===== config.mk =====
export PLATFORM = ihp-sg13g2
export DESIGN_NAME = dig_scheduler
export DESIGN_NICKNAME = d
export VERILOG_FILES = /design/src/rtl/dig_scheduler.sv
export SDC_FILE = /design/constraint.sdc
export NUM_CORES = 1
export LEC_CHECK = 0
export BUFFER_PORTS_ARGS = -buffer_cell sg13g2_buf_2
export CORE_MARGIN = 22
export CORE_UTILIZATION = 40
export CTS_BUF_LIST = sg13g2_buf_4
export CTS_CLUSTER_SIZE = 6
export DETAILED_ROUTE_END_ITERATION = 10
export GPL_TIMING_DRIVEN = 0
export HOLD_SLACK_MARGIN = 0.05
export PLACE_DENSITY = 0.57
export SETUP_SLACK_MARGIN = 0.1
export SLEW_MARGIN = 20
export SYNTH_ARGS = -nofsm -noshare
export SYNTH_HDL_FRONTEND = slang
export SYNTH_SLANG_ARGS = --single-unit

===== constraint.sdc =====
create_clock -name clk -period 1.3 [get_ports clk]
set_input_delay 0.13 -clock clk [delete_from_list [all_inputs] [get_ports clk]]
set_output_delay 0.13 -clock clk [all_outputs]
set_load 0.01 [all_outputs]

===== src/rtl/dig_scheduler.sv =====
// Round-robin arbiter sharing one digging shovel among N lemmings.
// A grant is held until ground loss, request drop or MAX_DIG cycles, followed by a cooldown.
module dig_scheduler #(
    parameter int N        = 4,
    parameter int MAX_DIG  = 8,
    parameter int COOLDOWN = 2
) (
    input  logic                 clk,
    input  logic                 reset,
    input  logic [N-1:0]         dig_req,
    input  logic [N-1:0]         ground,
    output logic [N-1:0]         grant,
    output logic [$clog2(N)-1:0] grant_id,
    output logic                 busy,
    output logic                 done,
    output logic                 timeout
);

    localparam int IDW = $clog2(N);
    localparam int DCW = $clog2(MAX_DIG + 1);
    localparam int CCW = (COOLDOWN > 0) ? $clog2(COOLDOWN + 1) : 1;
    localparam int unsigned NU = N;

    typedef enum logic [1:0] {
        IDLE  = 2'd0,
        GRANT = 2'd1,
        COOL  = 2'd2
    } state_t;

    state_t         state_q, state_d;
    logic [N-1:0]   grant_q, grant_d;
    logic [IDW-1:0] id_q, id_d;
    logic [IDW-1:0] last_q, last_d;
    logic [DCW-1:0] dig_cnt_q, dig_cnt_d;
    logic [CCW-1:0] cool_cnt_q, cool_cnt_d;
    logic           done_q, done_d;
    logic           timeout_q, timeout_d;

    logic [N-1:0]   elig;
    logic [IDW-1:0] sel;
    logic           found;
    int unsigned    cand;

    assign elig = dig_req & ground;

    // First eligible index strictly after last_q, wrapping modulo N.
    always_comb begin
        sel   = '0;
        found = 1'b0;
        cand  = 0;
        for (int unsigned i = 0; i < NU; i++) begin
            cand = 32'(last_q) + 1 + i;
            if (cand >= NU) cand = cand - NU;
            if (!found && elig[IDW'(cand)]) begin
                found = 1'b1;
                sel   = IDW'(cand);
            end
        end
    end

    always_comb begin
        state_d    = state_q;
        grant_d    = grant_q;
        id_d       = id_q;
        last_d     = last_q;
        dig_cnt_d  = dig_cnt_q;
        cool_cnt_d = cool_cnt_q;
        done_d     = 1'b0;
        timeout_d  = 1'b0;
        case (state_q)
            IDLE: begin
                if (found) begin
                    grant_d   = '0;
                    grant_d[sel] = 1'b1;
                    id_d      = sel;
                    last_d    = sel;
                    dig_cnt_d = '0;
                    state_d   = GRANT;
                end
            end
            GRANT: begin
                if (!ground[id_q] || !dig_req[id_q] || dig_cnt_q == DCW'(MAX_DIG - 1)) begin
                    grant_d    = '0;
                    cool_cnt_d = '0;
                    state_d    = (COOLDOWN > 0) ? COOL : IDLE;
                    if (!ground[id_q])       done_d    = 1'b1;
                    else if (dig_req[id_q])  timeout_d = 1'b1;
                end else begin
                    dig_cnt_d = dig_cnt_q + 1'b1;
                end
            end
            COOL: begin
                if (cool_cnt_q == CCW'(COOLDOWN - 1)) begin
                    state_d = IDLE;
                end else begin
                    cool_cnt_d = cool_cnt_q + 1'b1;
                end
            end
            default: begin
                state_d = IDLE;
                grant_d = '0;
            end
        endcase
    end

    always_ff @(posedge clk) begin
        if (reset) begin
            state_q    <= IDLE;
            grant_q    <= '0;
            id_q       <= '0;
            last_q     <= IDW'(N - 1);
            dig_cnt_q  <= '0;
            cool_cnt_q <= '0;
            done_q     <= 1'b0;
            timeout_q  <= 1'b0;
        end else begin
            state_q    <= state_d;
            grant_q    <= grant_d;
            id_q       <= id_d;
            last_q     <= last_d;
            dig_cnt_q  <= dig_cnt_d;
            cool_cnt_q <= cool_cnt_d;
            done_q     <= done_d;
            timeout_q  <= timeout_d;
        end
    end

    assign grant    = grant_q;
    assign grant_id = id_q;
    assign busy     = (state_q != IDLE);
    assign done     = done_q;
    assign timeout  = timeout_q;

endmodule


==> qor.yml, run 1 <==
run_status:
  status: "completed"
cells_and_area:
  synthToLayoutAreaGrowth_pct: 20.3
  layout-drive-gt1-share_pct: 19.8
  fin_util_pct: 49.9
  postLayoutCellArea_um2: 2360
  regArea_um2: 882
  layout.nets: 177
  antenna_cells: 0
  multiInputGateArea_um2: 998
  n_fill_cell: 302
cts:
  cts_setup_buffers: 0
  tritoncts: "done"
  cts_buffer_depth: 2
  insertion_delay_ps: 190
  root_buffer: "sg13g2_buf_4"
  cts_max_level: 2
  cts_hold_repair_buffers: 0
  cts_made_buffers: 5
  cts.reportedPaths.clkPinSlew_ps: 40
  cts.sink_count: 18
routing:
  post_drt_wl_per_cell_um: 22.3
  post-route-drc-count: 0
  route.vias.total: 963
  drt_wl_total_um: 3720
  wl_metal3_um: 1790
  drt-metal2-wl_um: 1900
  antenna_violating_nets_post_route: 0
  detail_route.iter0.violations: 44
  metal4RoutedLength_um: 23
  route.detailed.vias_per_inst: 5.77
  drt-pass1-iter-count: 3
yosys:
  synthCells: 122
  yosys_register_bits: 18
  ys_dominant_reg_cell: "sg13g2_dfrbpq_1"
  netlist_area_um2: 1960
  synthesis.yosys.warnings: 1
  yosys.cell_count.top_type: "sg13g2_dfrbpq_1"
  synth_top_cell_by_area: "sg13g2_dfrbpq_1"
  synth.yosys.seq_area_share_pct: 44.9
  yosys-top-cells-area: "sg13g2_dfrbpq_1 45%, sg13g2_mux4_1 5.8%, sg13g2_a21oi_1 5.5%"
  yosys-top-cells-count: "18 x sg13g2_dfrbpq_1, 12 x sg13g2_a21oi_1, 12 x sg13g2_nand2_1"
  synth.distinct_cells: 30
  syn_area_per_cell_um2: 16.1
  yosys_top_cell_area_share_pct: 44.9
setup_path:
  setup.worst_path.end_class: "flip-flop"
  path_max_fanout: 5
  r2r_start: "grant_id[1]"
  worst_r2r_endpoint: "cool_cnt_q[1]"
  rrSetupSlack_ps: 190
  worstRegToRegCells: 3
  worst_setup_path_endpoint: "cool_cnt_q[1]"
  crit_start: "grant_id[1]"
  timing_worst_setup_path_type: "reg -> reg"
  cp.arrival_ps: 1170
  worstPathRequired_ps: 1370
  worstSetupStartpointType: "flip-flop"
timing:
  drv_fanout: 0
  unrepaired_setup_endpoints_after_global_routing: "no"
  timing_max_transition_violations_final: 0
  period_share_pct: 85.3
  fin_worst_hold_slack_ps: 210
  timing.fmax_mhz: 902
  final_period_minus_worst_setup_slack_ps: 1110
  timing.slew.headroom_pct: 91.0
  worstMarginPinSlew_ps: 225
  setup_viol: 0
  hold_violation_total_from_the_final_report: 0
  setup_total_negative_slack_ps: 0
  setup_ws_ps: 192
  worst_clock_skew_ps: 5.06
pwr:
  powerDensity_nw_per_um2: 568
  cellLeakagePower_nw: 153
  max-vdd-ir-drop_mv: 11.0
global_route:
  antenna_found_initial: 0
  grt_start_max_net_pins: 9
  grt.metal2_usage_pct: 10.7
  metal4_usage_pct: 0
  via_count_of_the_first_global_routing_pass: 1029
  first_pass_grt_wire_length_um: 6120
  grt.overflow.total: 0
  busiest_layer: "Metal2"
  grtUsageTotal_pct: 4.41
  grt_util_metal3_pct: 7.35
place:
  finalWeightedCongestion: 0.537
  post_dp_cell_area_um2: 2270
  place_worst_setup_slack_ps: 78.7
  port_buffers: 18
  place_hpwl_um: 2950
floorplanning:
  chipHeight_um: 114
  core_area_um2: 4740
  floorplan.die.width_um: 114
  tap_cells: 0
  floorplan.initialDensity_pct: 41.5
  fp.dieArea_um2: 13000
  std_cell_rows: 18
  ios: 19
run:
  maxCapViolCount: 0
worst_hold_path:
  worstHoldPathType: "in -> reg"
## sequential cells by signal, summed over array words and instances (netlist names)
| register | cells |
|---|---|
| cool_cnt_q | 2 |
| dig_cnt_q | 4 |
| done | 1 |
| grant | 4 |
| grant_id | 2 |
| last_q | 2 |
| state_q | 2 |
| timeout | 1 |
## cell usage in the layout (no fill, tap or decap)
| cell | count |
|---|---|
| sg13g2_nor3_1 | 4 |
| sg13g2_and4_1 | 2 |
| sg13g2_buf_8 | 1 |
| sg13g2_a21o_1 | 4 |
| sg13g2_mux2_1 | 1 |
| sg13g2_a21oi_1 | 11 |
| sg13g2_tiehi | 18 |
| sg13g2_buf_1 | 3 |
| sg13g2_nand2_2 | 3 |
| sg13g2_nand3b_1 | 2 |
| sg13g2_o21ai_1 | 11 |
| sg13g2_dfrbpq_1 | 18 |
| sg13g2_nor2_1 | 6 |
| sg13g2_and3_1 | 1 |
| sg13g2_xor2_1 | 1 |
| sg13g2_buf_4 | 5 |
| sg13g2_buf_2 | 20 |
| sg13g2_or2_1 | 3 |
| sg13g2_nand4_1 | 3 |
| sg13g2_nand3_1 | 5 |
| sg13g2_or4_1 | 3 |
| sg13g2_nand2b_1 | 1 |
| sg13g2_nor3_2 | 1 |
| sg13g2_a221oi_1 | 1 |
| sg13g2_and2_1 | 3 |
| sg13g2_nor2b_1 | 3 |
| sg13g2_and2_2 | 2 |
| sg13g2_nand2_1 | 12 |
| sg13g2_a21oi_2 | 1 |
| sg13g2_mux4_1 | 3 |
| sg13g2_inv_1 | 10 |
| sg13g2_a22oi_1 | 5 |
## layer usage
metal,part of all wire [%],up-vias
Metal1,-,528
Metal2,51,431
Metal3,48,4
Metal4,0.62,0
Metal5,0,-
## kinds of logic after synthesis
group                  after synthesis  share of synthesized area [%]
multiplexers                         4                           6.74
other                                1                          0.369
buffers and inverters               11                           4.25
AND/OR/NAND/NOR                     54                           26.3
XOR/XNOR                             1                          0.739
AO/OA/AOI/OAI                       33                           16.7
flip-flops                          18                           44.9
## power by group
group / internal, mW / switching [mW]
combinational: 0.114 / 0.138
clock: 0.146 / 0.126
sequential: 0.797 / 0.0210
total: 1.06 / 0.285
## what timing repair did
item	4_1_cts	5_1_grt
setup endpoints to repair	3	2
gates resized for setup	2	0
pin swaps	0	2
## through the flow
stage / cells / total power [mW]
after floorplan: 139 / 0.994
after global routing: 167 / 1.41
after detailed placement: 160 / 1.08
after CTS: 167 / 1.36
final: 167 / 1.34
after global placement: 157 / 1.07
## final cells by class
class / count / area share (%)
multi-input combinational: 92 / 42.2
sequential: 18 / 37.3
timing repair buffer: 21 / 7.90
clock buffer: 5 / 3.07
buffer: 3 / 1.69
inverter: 8 / 1.84
tie: 18 / 5.53
clock inverter: 2 / 0.460
## critical path: stages (launching register included)
cell and delay, ps:
sg13g2_dfrbpq_1 280, sg13g2_mux4_1 290, sg13g2_o21ai_1 220, sg13g2_and4_1 200
## how the worst min path moves through the flow
stage                  from            to  slack, ps  depth (start not counted)
2_1_floorplan         reset      grant[1]        270                          2
3_3_place_gp   dig_cnt_q[3]  dig_cnt_q[3]        290                          2
3_5_place_dp       grant[0]      grant[0]        290                          2
4_1_cts               reset      grant[1]        210                          3
5_1_grt               reset      grant[1]        220                          3
6_report              reset  dig_cnt_q[2]        210                          4
Power figures use the tool's default switching activity.
==> run 2: changes to the inputs <==
--- a/config.mk
+++ b/config.mk
@@ -6,6 +6,7 @@
 export NUM_CORES = 1
 export LEC_CHECK = 0
 export BUFFER_PORTS_ARGS = -buffer_cell sg13g2_buf_2
+export CORE_ASPECT_RATIO = 1.1
 export CORE_MARGIN = 22
 export CORE_UTILIZATION = 40
 export CTS_BUF_LIST = sg13g2_buf_4
@@ -14,6 +15,7 @@
 export GPL_TIMING_DRIVEN = 0
 export HOLD_SLACK_MARGIN = 0.05
 export PLACE_DENSITY = 0.57
+export REMOVE_ABC_BUFFERS = 1
 export SETUP_SLACK_MARGIN = 0.1
 export SLEW_MARGIN = 20
 export SYNTH_ARGS = -nofsm -noshare
==> qor.yml, run 2 (synthesis gave the netlist of run 1 again) <==
run_status:
  status: "completed"  # unchanged
timing:
  setup_viol: 0  # unchanged
  timing.slew.headroom_pct: 91.2  # was 91.0%
  setup_total_negative_slack_ps: 0  # unchanged
  setup_ws_ps: 216  # was 192 ps
  timing.fmax_mhz: 922  # was 902 MHz
  worst_clock_skew_ps: 3.99  # was 5.06 ps
  drv_fanout: 0  # unchanged
  worstMarginPinSlew_ps: 220  # was 225 ps
  hold_violation_total_from_the_final_report: 0  # unchanged
  period_share_pct: 83.4  # was 85.3%
  timing_max_transition_violations_final: 0  # unchanged
  final_period_minus_worst_setup_slack_ps: 1080  # was 1110 ps
  unrepaired_setup_endpoints_after_global_routing: "no"  # unchanged
cts:
  tritoncts: "done"  # unchanged
  root_buffer: "sg13g2_buf_4"  # unchanged
  cts_buffer_depth: 2  # unchanged
  insertion_delay_ps: 190  # about the same
  cts.sink_count: 18  # unchanged
  cts_setup_buffers: 0  # unchanged
  cts.reportedPaths.clkPinSlew_ps: 40  # about the same
  cts_made_buffers: 5  # unchanged
  cts_max_level: 2  # unchanged
floorplanning:
  tap_cells: 0  # unchanged
  floorplan.initialDensity_pct: 41.0  # was 41.5%
  fp.dieArea_um2: 13000  # about the same
  floorplan.die.width_um: 111  # was 114 µm
  core_area_um2: 4790  # was 4740 µm²
  std_cell_rows: 19  # was 18
  ios: 19  # unchanged
  chipHeight_um: 118  # was 114 µm
global_route:
  first_pass_grt_wire_length_um: 6150  # was 6120 µm
  grtUsageTotal_pct: 4.38  # was 4.41%
  grt.overflow.total: 0  # unchanged
  grt_start_max_net_pins: 9  # unchanged
  antenna_found_initial: 0  # unchanged
  via_count_of_the_first_global_routing_pass: 1025  # was 1,029
cells_and_area:
  n_fill_cell: 309  # was 302
  layout_commonest_cell: "sg13g2_buf_2"  # unchanged
  layout_common_cells: "19 x sg13g2_buf_2, 18 x sg13g2_dfrbpq_1, 18 x sg13g2_tiehi"  # was 20 x sg13g2_buf_2, 18 x sg13g2_dfrbpq_1, 18 x sg13g2_tiehi
  layout.nets: 175  # was 177
  antenna_cells: 0  # unchanged
  synthToLayoutAreaGrowth_pct: 18.7  # was 20.3%
  layout-drive-gt1-share_pct: 18.8  # was 19.8%
routing:
  antenna_violating_nets_post_route: 0  # unchanged
  drt-pass1-iter-count: 4  # was 3
  detail_route.iter0.violations: 36  # was 44
  post_drt_wl_per_cell_um: 23.1  # was 22.3 µm
  route.detailed.vias_per_inst: 6.08  # was 5.77
  route.vias.total: 1004  # was 963
  post-route-drc-count: 0  # unchanged
  drt_wl_total_um: 3810  # was 3720 µm
pwr:
  cellLeakagePower_nw: 158  # was 153 nW
  max-vdd-ir-drop_mv: 2.71  # was 11.0 mV
  finalPower_mw: 1.33  # was 1.34 mW
  swShare_pct: 21.3  # was 21.2%
  comb_power_share_pct: 18.0  # was 18.8%
  power_share_of_the_sequential_group_pct: 61.6  # was 60.9%
  internal_power_mw: 1.05  # was 1.06 mW
  p_sw_uw: 283  # was 285 µW
  power.share.clock_pct: 20.4  # was 20.3%
  powerDensity_nw_per_um2: 570  # was 568 nW/µm²
setup_path:
  worstPathCellList: "buf_2, inv_1, o21ai_1, a21oi_2, or4_1, o21ai_1"  # was mux4_1, o21ai_1, and4_1
  cp_num_buf_inv: 2  # was 0
  worstPathRequired_ps: 1360  # was 1370 ps
  worst_path_most_repeated_cell: "sg13g2_o21ai_1"
  critical-path-max-stage-delay_ps: 220  # was 290 ps
  path_max_fanout: 8  # was 5
  cp_top_delay_family: "compound AO/OA/AOI/OAI gates"  # was multiplexers
  cp.arrival_ps: 1140  # was 1170 ps
  timing_worst_setup_path_type: "reg -> reg"  # unchanged
  setup.worst_path.end_class: "flip-flop"  # unchanged
  worstSetupStartpointType: "flip-flop"  # unchanged
  timing.critical_path.slowest_stage_cell: "sg13g2_or4_1"  # was sg13g2_mux4_1
run:
  maxCapViolCount: 0  # unchanged
place:
  place_hpwl_um: 3070  # was 2950 µm
  place_worst_setup_slack_ps: 127  # was 78.7 ps
  port_buffers: 18  # unchanged
  finalWeightedCongestion: 0.525  # was 0.537
worst_hold_path:
  worstHoldPathType: "in -> reg"  # unchanged
-- run 2: cell types whose count changed in the layout (fill, tap and decap cells not counted), sizes merged --
cell and change:
buf -2
-- run 2: area by class of cell --
type,count,area (µm²),share of cell area (%)
clock buffer,5,72.6,3.11
clock inverter,2,10.9,0.467
inverter,8,43.5,1.87
multi-input combinational,92,998,42.8
sequential,18,882,37.8
tie,18,131,5.60
timing repair buffer,22,194,8.33
-- run 2: power by group through the flow --
stage | logic (mW) | clock network, mW | registers, mW
3_5_place_dp | 0.236 | 0 | 0.827
4_1_cts | 0.237 | 0.284 | 0.819
3_3_place_gp | 0.217 | 0 | 0.837
6_report | 0.239 | 0.272 | 0.818
2_1_floorplan | 0.146 | 0 | 0.833
5_1_grt | 0.267 | 0.305 | 0.822
-- run 2: path summary, 6_finish.rpt --
path	cells after the start	slack, ps	start	to
worst min register to register	2	300	grant[1]	grant[1]
worst max register to register	6	220	last_q[1]	grant[0]
worst max-delay path	6	220	last_q[1]	grant[0]
worst min-delay path	2	100	reset	done
-- run 2: what timing repair did --
action | 4_1_cts | 5_1_grt
setup endpoints to repair | 0 | 5
hold buffers | 0 | 0
gates resized for setup | 0 | 2
-- run 2: per-layer routing --
metal   part of all wire (%)  global-route usage, %  wire, µm
Metal2                    48                   10.6      1830
Metal3                    47                   7.32      1780
Metal4                   4.9                      0       187
Metal5                  0.26                      0        10
-- run 2: per-stage QoR --
| stage | std cells | hold slack (ps) | instance area, µm² | utilization, % |
|---|---|---|---|---|
| global route | 165 | 85.2 | 2330 | 48.7 |
| CTS | 165 | 92.1 | 2320 | 48.5 |
| detailed placement | 158 | 287 | 2240 | 46.8 |
| finish | 165 | 101 | 2330 | 48.7 |
| global placement | 154 | 285 | 2210 | 46.2 |
| floorplan | 136 | 183 | 2050 | - |
-- run 2: worst reg2reg max path, delay by kind of cell (launching register included) --
family,cells,stage delay [ps]
buf+inv,2,200
simple gates,1,220
flops,1,200
compound gates,3,330
==> run 3: changes to the inputs <==
--- a/config.mk
+++ b/config.mk
@@ -5,6 +5,7 @@
 export SDC_FILE = /design/constraint.sdc
 export NUM_CORES = 1
 export LEC_CHECK = 0
+export ABC_AREA = 1
 export BUFFER_PORTS_ARGS = -buffer_cell sg13g2_buf_2
 export CORE_ASPECT_RATIO = 1.1
 export CORE_MARGIN = 22
==> constraint.sdc (replaced) <==
create_clock -name clk -period 1.08 [get_ports clk]
set_input_delay 0.108 -clock clk [delete_from_list [all_inputs] [get_ports clk]]
set_output_delay 0.108 -clock clk [all_outputs]
set_load 0.01 [all_outputs]
==> qor.yml, run 3 <==
yosys:
  yosys_register_bits: 18  # unchanged
  netlist_area_um2: 2160  # was 1960 µm²
  yosys.cell_count.top_type: "sg13g2_nand2_1"  # was sg13g2_dfrbpq_1
  synthesis.yosys.warnings: 1  # unchanged
  yosys-top-cells-area: "sg13g2_dfrbpq_1 41%, sg13g2_nand2_1 18%, sg13g2_nand3_1 7.6%"  # was sg13g2_dfrbpq_1 45%, sg13g2_mux4_1 5.8%, sg13g2_a21oi_1 5.5%
  synth.distinct_cells: 25  # was 30
  synth.yosys.seq_area_share_pct: 40.8  # was 44.9%
  synth_top_cell_by_area: "sg13g2_dfrbpq_1"  # unchanged
  synthCells: 166  # was 122
  yosys_top_cell_area_share_pct: 40.8  # was 44.9%
  syn_area_per_cell_um2: 13.0  # was 16.1 µm²
  ys_dominant_reg_cell: "sg13g2_dfrbpq_1"  # unchanged
  yosys-top-cells-count: "54 x sg13g2_nand2_1, 18 x sg13g2_dfrbpq_1, 18 x sg13g2_nand3_1"  # was 18 x sg13g2_dfrbpq_1, 12 x sg13g2_a21oi_1, 12 x sg13g2_nand2_1
global_route:
  grt_start_max_net_pins: 9  # unchanged
  antenna_found_initial: 0  # unchanged
  first_pass_grt_wire_length_um: 7010  # was 6150 µm
  grtUsageTotal_pct: 4.67  # was 4.38%
  grt.overflow.total: 0  # unchanged
  via_count_of_the_first_global_routing_pass: 1193  # was 1,025
floorplanning:
  fp.dieArea_um2: 13800  # was 13,000 µm²
  core_area_um2: 5260  # was 4790 µm²
  floorplan.die.width_um: 114  # was 111 µm
  ios: 19  # unchanged
  tap_cells: 0  # unchanged
  std_cell_rows: 20  # was 19
  chipHeight_um: 121  # was 118 µm
  floorplan.initialDensity_pct: 41.1  # was 41.0%
setup_path:
  rrSetupSlack_ps: -110  # was 220 ps
  worstSetupStartpointType: "flip-flop"  # unchanged
  setup.worst_path.end_class: "flip-flop"  # unchanged
  worstRegToRegCells: 12  # was 6
  worstPathRequired_ps: 1150  # was 1360 ps
  worst_setup_path_endpoint: "dig_cnt_q[2]"  # was grant[0]
  timing_worst_setup_path_type: "reg -> reg"  # unchanged
  worst_r2r_endpoint: "dig_cnt_q[2]"  # was grant[0]
  crit_start: "grant_id[0]"  # was last_q[1]
  r2r_start: "grant_id[0]"  # was last_q[1]
  cp.arrival_ps: 1260  # was 1140 ps
  path_max_fanout: 8  # unchanged
cells_and_area:
  antenna_cells: 0  # unchanged
  layout_commonest_cell: "sg13g2_nand2_1"  # was sg13g2_buf_2
  layout.nets: 252  # was 175
  layout-drive-gt1-share_pct: 32.2  # was 18.8%
  synthToLayoutAreaGrowth_pct: 34.7  # was 18.7%
  layout_common_cells: "40 x sg13g2_nand2_1, 30 x sg13g2_buf_1, 22 x sg13g2_buf_2"  # was 19 x sg13g2_buf_2, 18 x sg13g2_dfrbpq_1, 18 x sg13g2_tiehi
  postLayoutCellArea_um2: 2910  # was 2330 µm²
  n_fill_cell: 320  # was 309
place:
  finalWeightedCongestion: 0.526  # was 0.525
  place_worst_setup_slack_ps: -353  # was 127 ps
  place_hpwl_um: 3070  # about the same
  port_buffers: 18  # unchanged
  post_dp_cell_area_um2: 2390  # was 2240 µm²
timing:
  setup_viol: 17  # was 0
  timing_max_transition_violations_final: 0  # unchanged
  unrepaired_setup_endpoints_after_global_routing: "yes"  # was no
  timing.fmax_mhz: 838  # was 922 MHz
  hold_violation_total_from_the_final_report: 0  # unchanged
  timing.slew.headroom_pct: 92.1  # was 91.2%
  worstMarginPinSlew_ps: 198  # was 220 ps
  drv_fanout: 0  # unchanged
  setup_total_negative_slack_ps: -834  # was 0 ps
  setup_ws_ps: -113  # was 216 ps
  worst_clock_skew_ps: 5.78  # was 3.99 ps
  final_period_minus_worst_setup_slack_ps: 1190  # was 1080 ps
  period_share_pct: 110  # was 83.4%
cts:
  cts_max_level: 2  # unchanged
  cts.reportedPaths.clkPinSlew_ps: 40  # about the same
  root_buffer: "sg13g2_buf_4"  # unchanged
  insertion_delay_ps: 190  # about the same
  cts_made_buffers: 5  # unchanged
  cts_buffer_depth: 2  # unchanged
  cts.sink_count: 18  # unchanged
  tritoncts: "done"  # unchanged
routing:
  drt-pass1-iter-count: 4  # unchanged
  wl_metal3_um: 1540  # was 1780 µm
  metal4RoutedLength_um: 73  # was 187 µm
  route.detailed.vias_per_inst: 4.92  # was 6.08
  detail_route.iter0.violations: 45  # was 36
  drt-metal2-wl_um: 2660  # was 1830 µm
  route.vias.total: 1190  # was 1,004
  drt_wl_total_um: 4270  # was 3810 µm
  post-route-drc-count: 0  # unchanged
  post_drt_wl_per_cell_um: 17.6  # was 23.1 µm
  antenna_violating_nets_post_route: 0  # unchanged
worst_hold_path:
  worstHoldPathType: "in -> reg"  # unchanged
run_status:
  failing_checks: "setup timing"
  status: "complete, but fails checks"  # was completed
pwr:
  cellLeakagePower_nw: 160  # was 158 nW
  finalPower_mw: 3.08  # was 1.33 mW
  max-vdd-ir-drop_mv: 9.74  # was 2.71 mV
  powerDensity_nw_per_um2: 1060  # was 570 nW/µm²
run:
  maxCapViolCount: 0  # unchanged
[run 3: cells by family (layout without fill, tap and decap cells)]
logic type	count (synthesis)	count (layout)	share of synthesized area (%)
other cells	1	18	0.336
compound gates	18	18	8.40
flops	18	18	40.8
buf+inv	20	79	8.23
xor+xnor	1	1	0.672
simple gates	108	108	41.6
[run 3: power by group]
group	internal [mW]	switching, mW	total (mW)
combinational	0.684	0.830	1.51
sequential	1.15	0.0914	1.24
clock	0.175	0.154	0.330
[run 3: metrics by stage]
| step | util (%) | hold slack, ps | std cells |
|---|---|---|---|
| 6_report | 55.3 | 220 | 242 |
| 2_1_floorplan | - | 158 | 180 |
| 3_3_place_gp | 45.1 | 268 | 198 |
| 4_1_cts | 54.1 | 215 | 238 |
| 3_5_place_dp | 45.5 | 274 | 201 |
| 5_1_grt | 55.3 | 243 | 242 |
[run 3: area by class of cell]
class	instances	area, µm²	area share (%)
Multi-Input combinational cell	127	1200	41.3
Sequential cell	18	891	30.6
Timing Repair Buffer	55	488	16.8
Tie cell	18	131	4.49
Inverter	17	114	3.93
Clock buffer	5	72.6	2.49
Clock inverter	2	10.9	0.374
[run 3: critical path: stages, from the launching register on]
cell	delay, ps
sg13g2_dfrbpq_2	230
sg13g2_inv_4	40
sg13g2_nand2_2	40
sg13g2_nor2b_2	80
sg13g2_nor2_2	70
sg13g2_nand4_1	140
sg13g2_buf_1	100
sg13g2_buf_2	80
sg13g2_nand2_2	50
sg13g2_nand2_2	60
sg13g2_nor2b_2	80
sg13g2_nor2_2	50
sg13g2_nor2_2	40
[run 3: timing repair]
action	in CTS	in global routing
setup buffers	30	4
hold buffers	0	0
pin swaps	15	14
resized for setup	36	7
hold endpoints to repair	0	0
endpoints found under the setup margin	18	18
[run 3: worst min path at each step]
stage	start	end	slack, ps	cells after the start
4_1_cts	reset	state_q[1]	220	3
3_5_place_dp	cool_cnt_q[1]	cool_cnt_q[1]	270	1
5_1_grt	reset	state_q[1]	240	3
2_1_floorplan	reset	grant[0]	160	1
6_report	reset	state_q[1]	220	3
3_3_place_gp	cool_cnt_q[1]	cool_cnt_q[1]	270	1
[run 3: per-layer routing]
metal	vias up	part of all wire, %	track usage (%)
Metal1	679	-	-
Metal2	492	62	13.7
Metal3	19	36	6.04
Metal4	0	1.7	0
Metal5	-	0	0
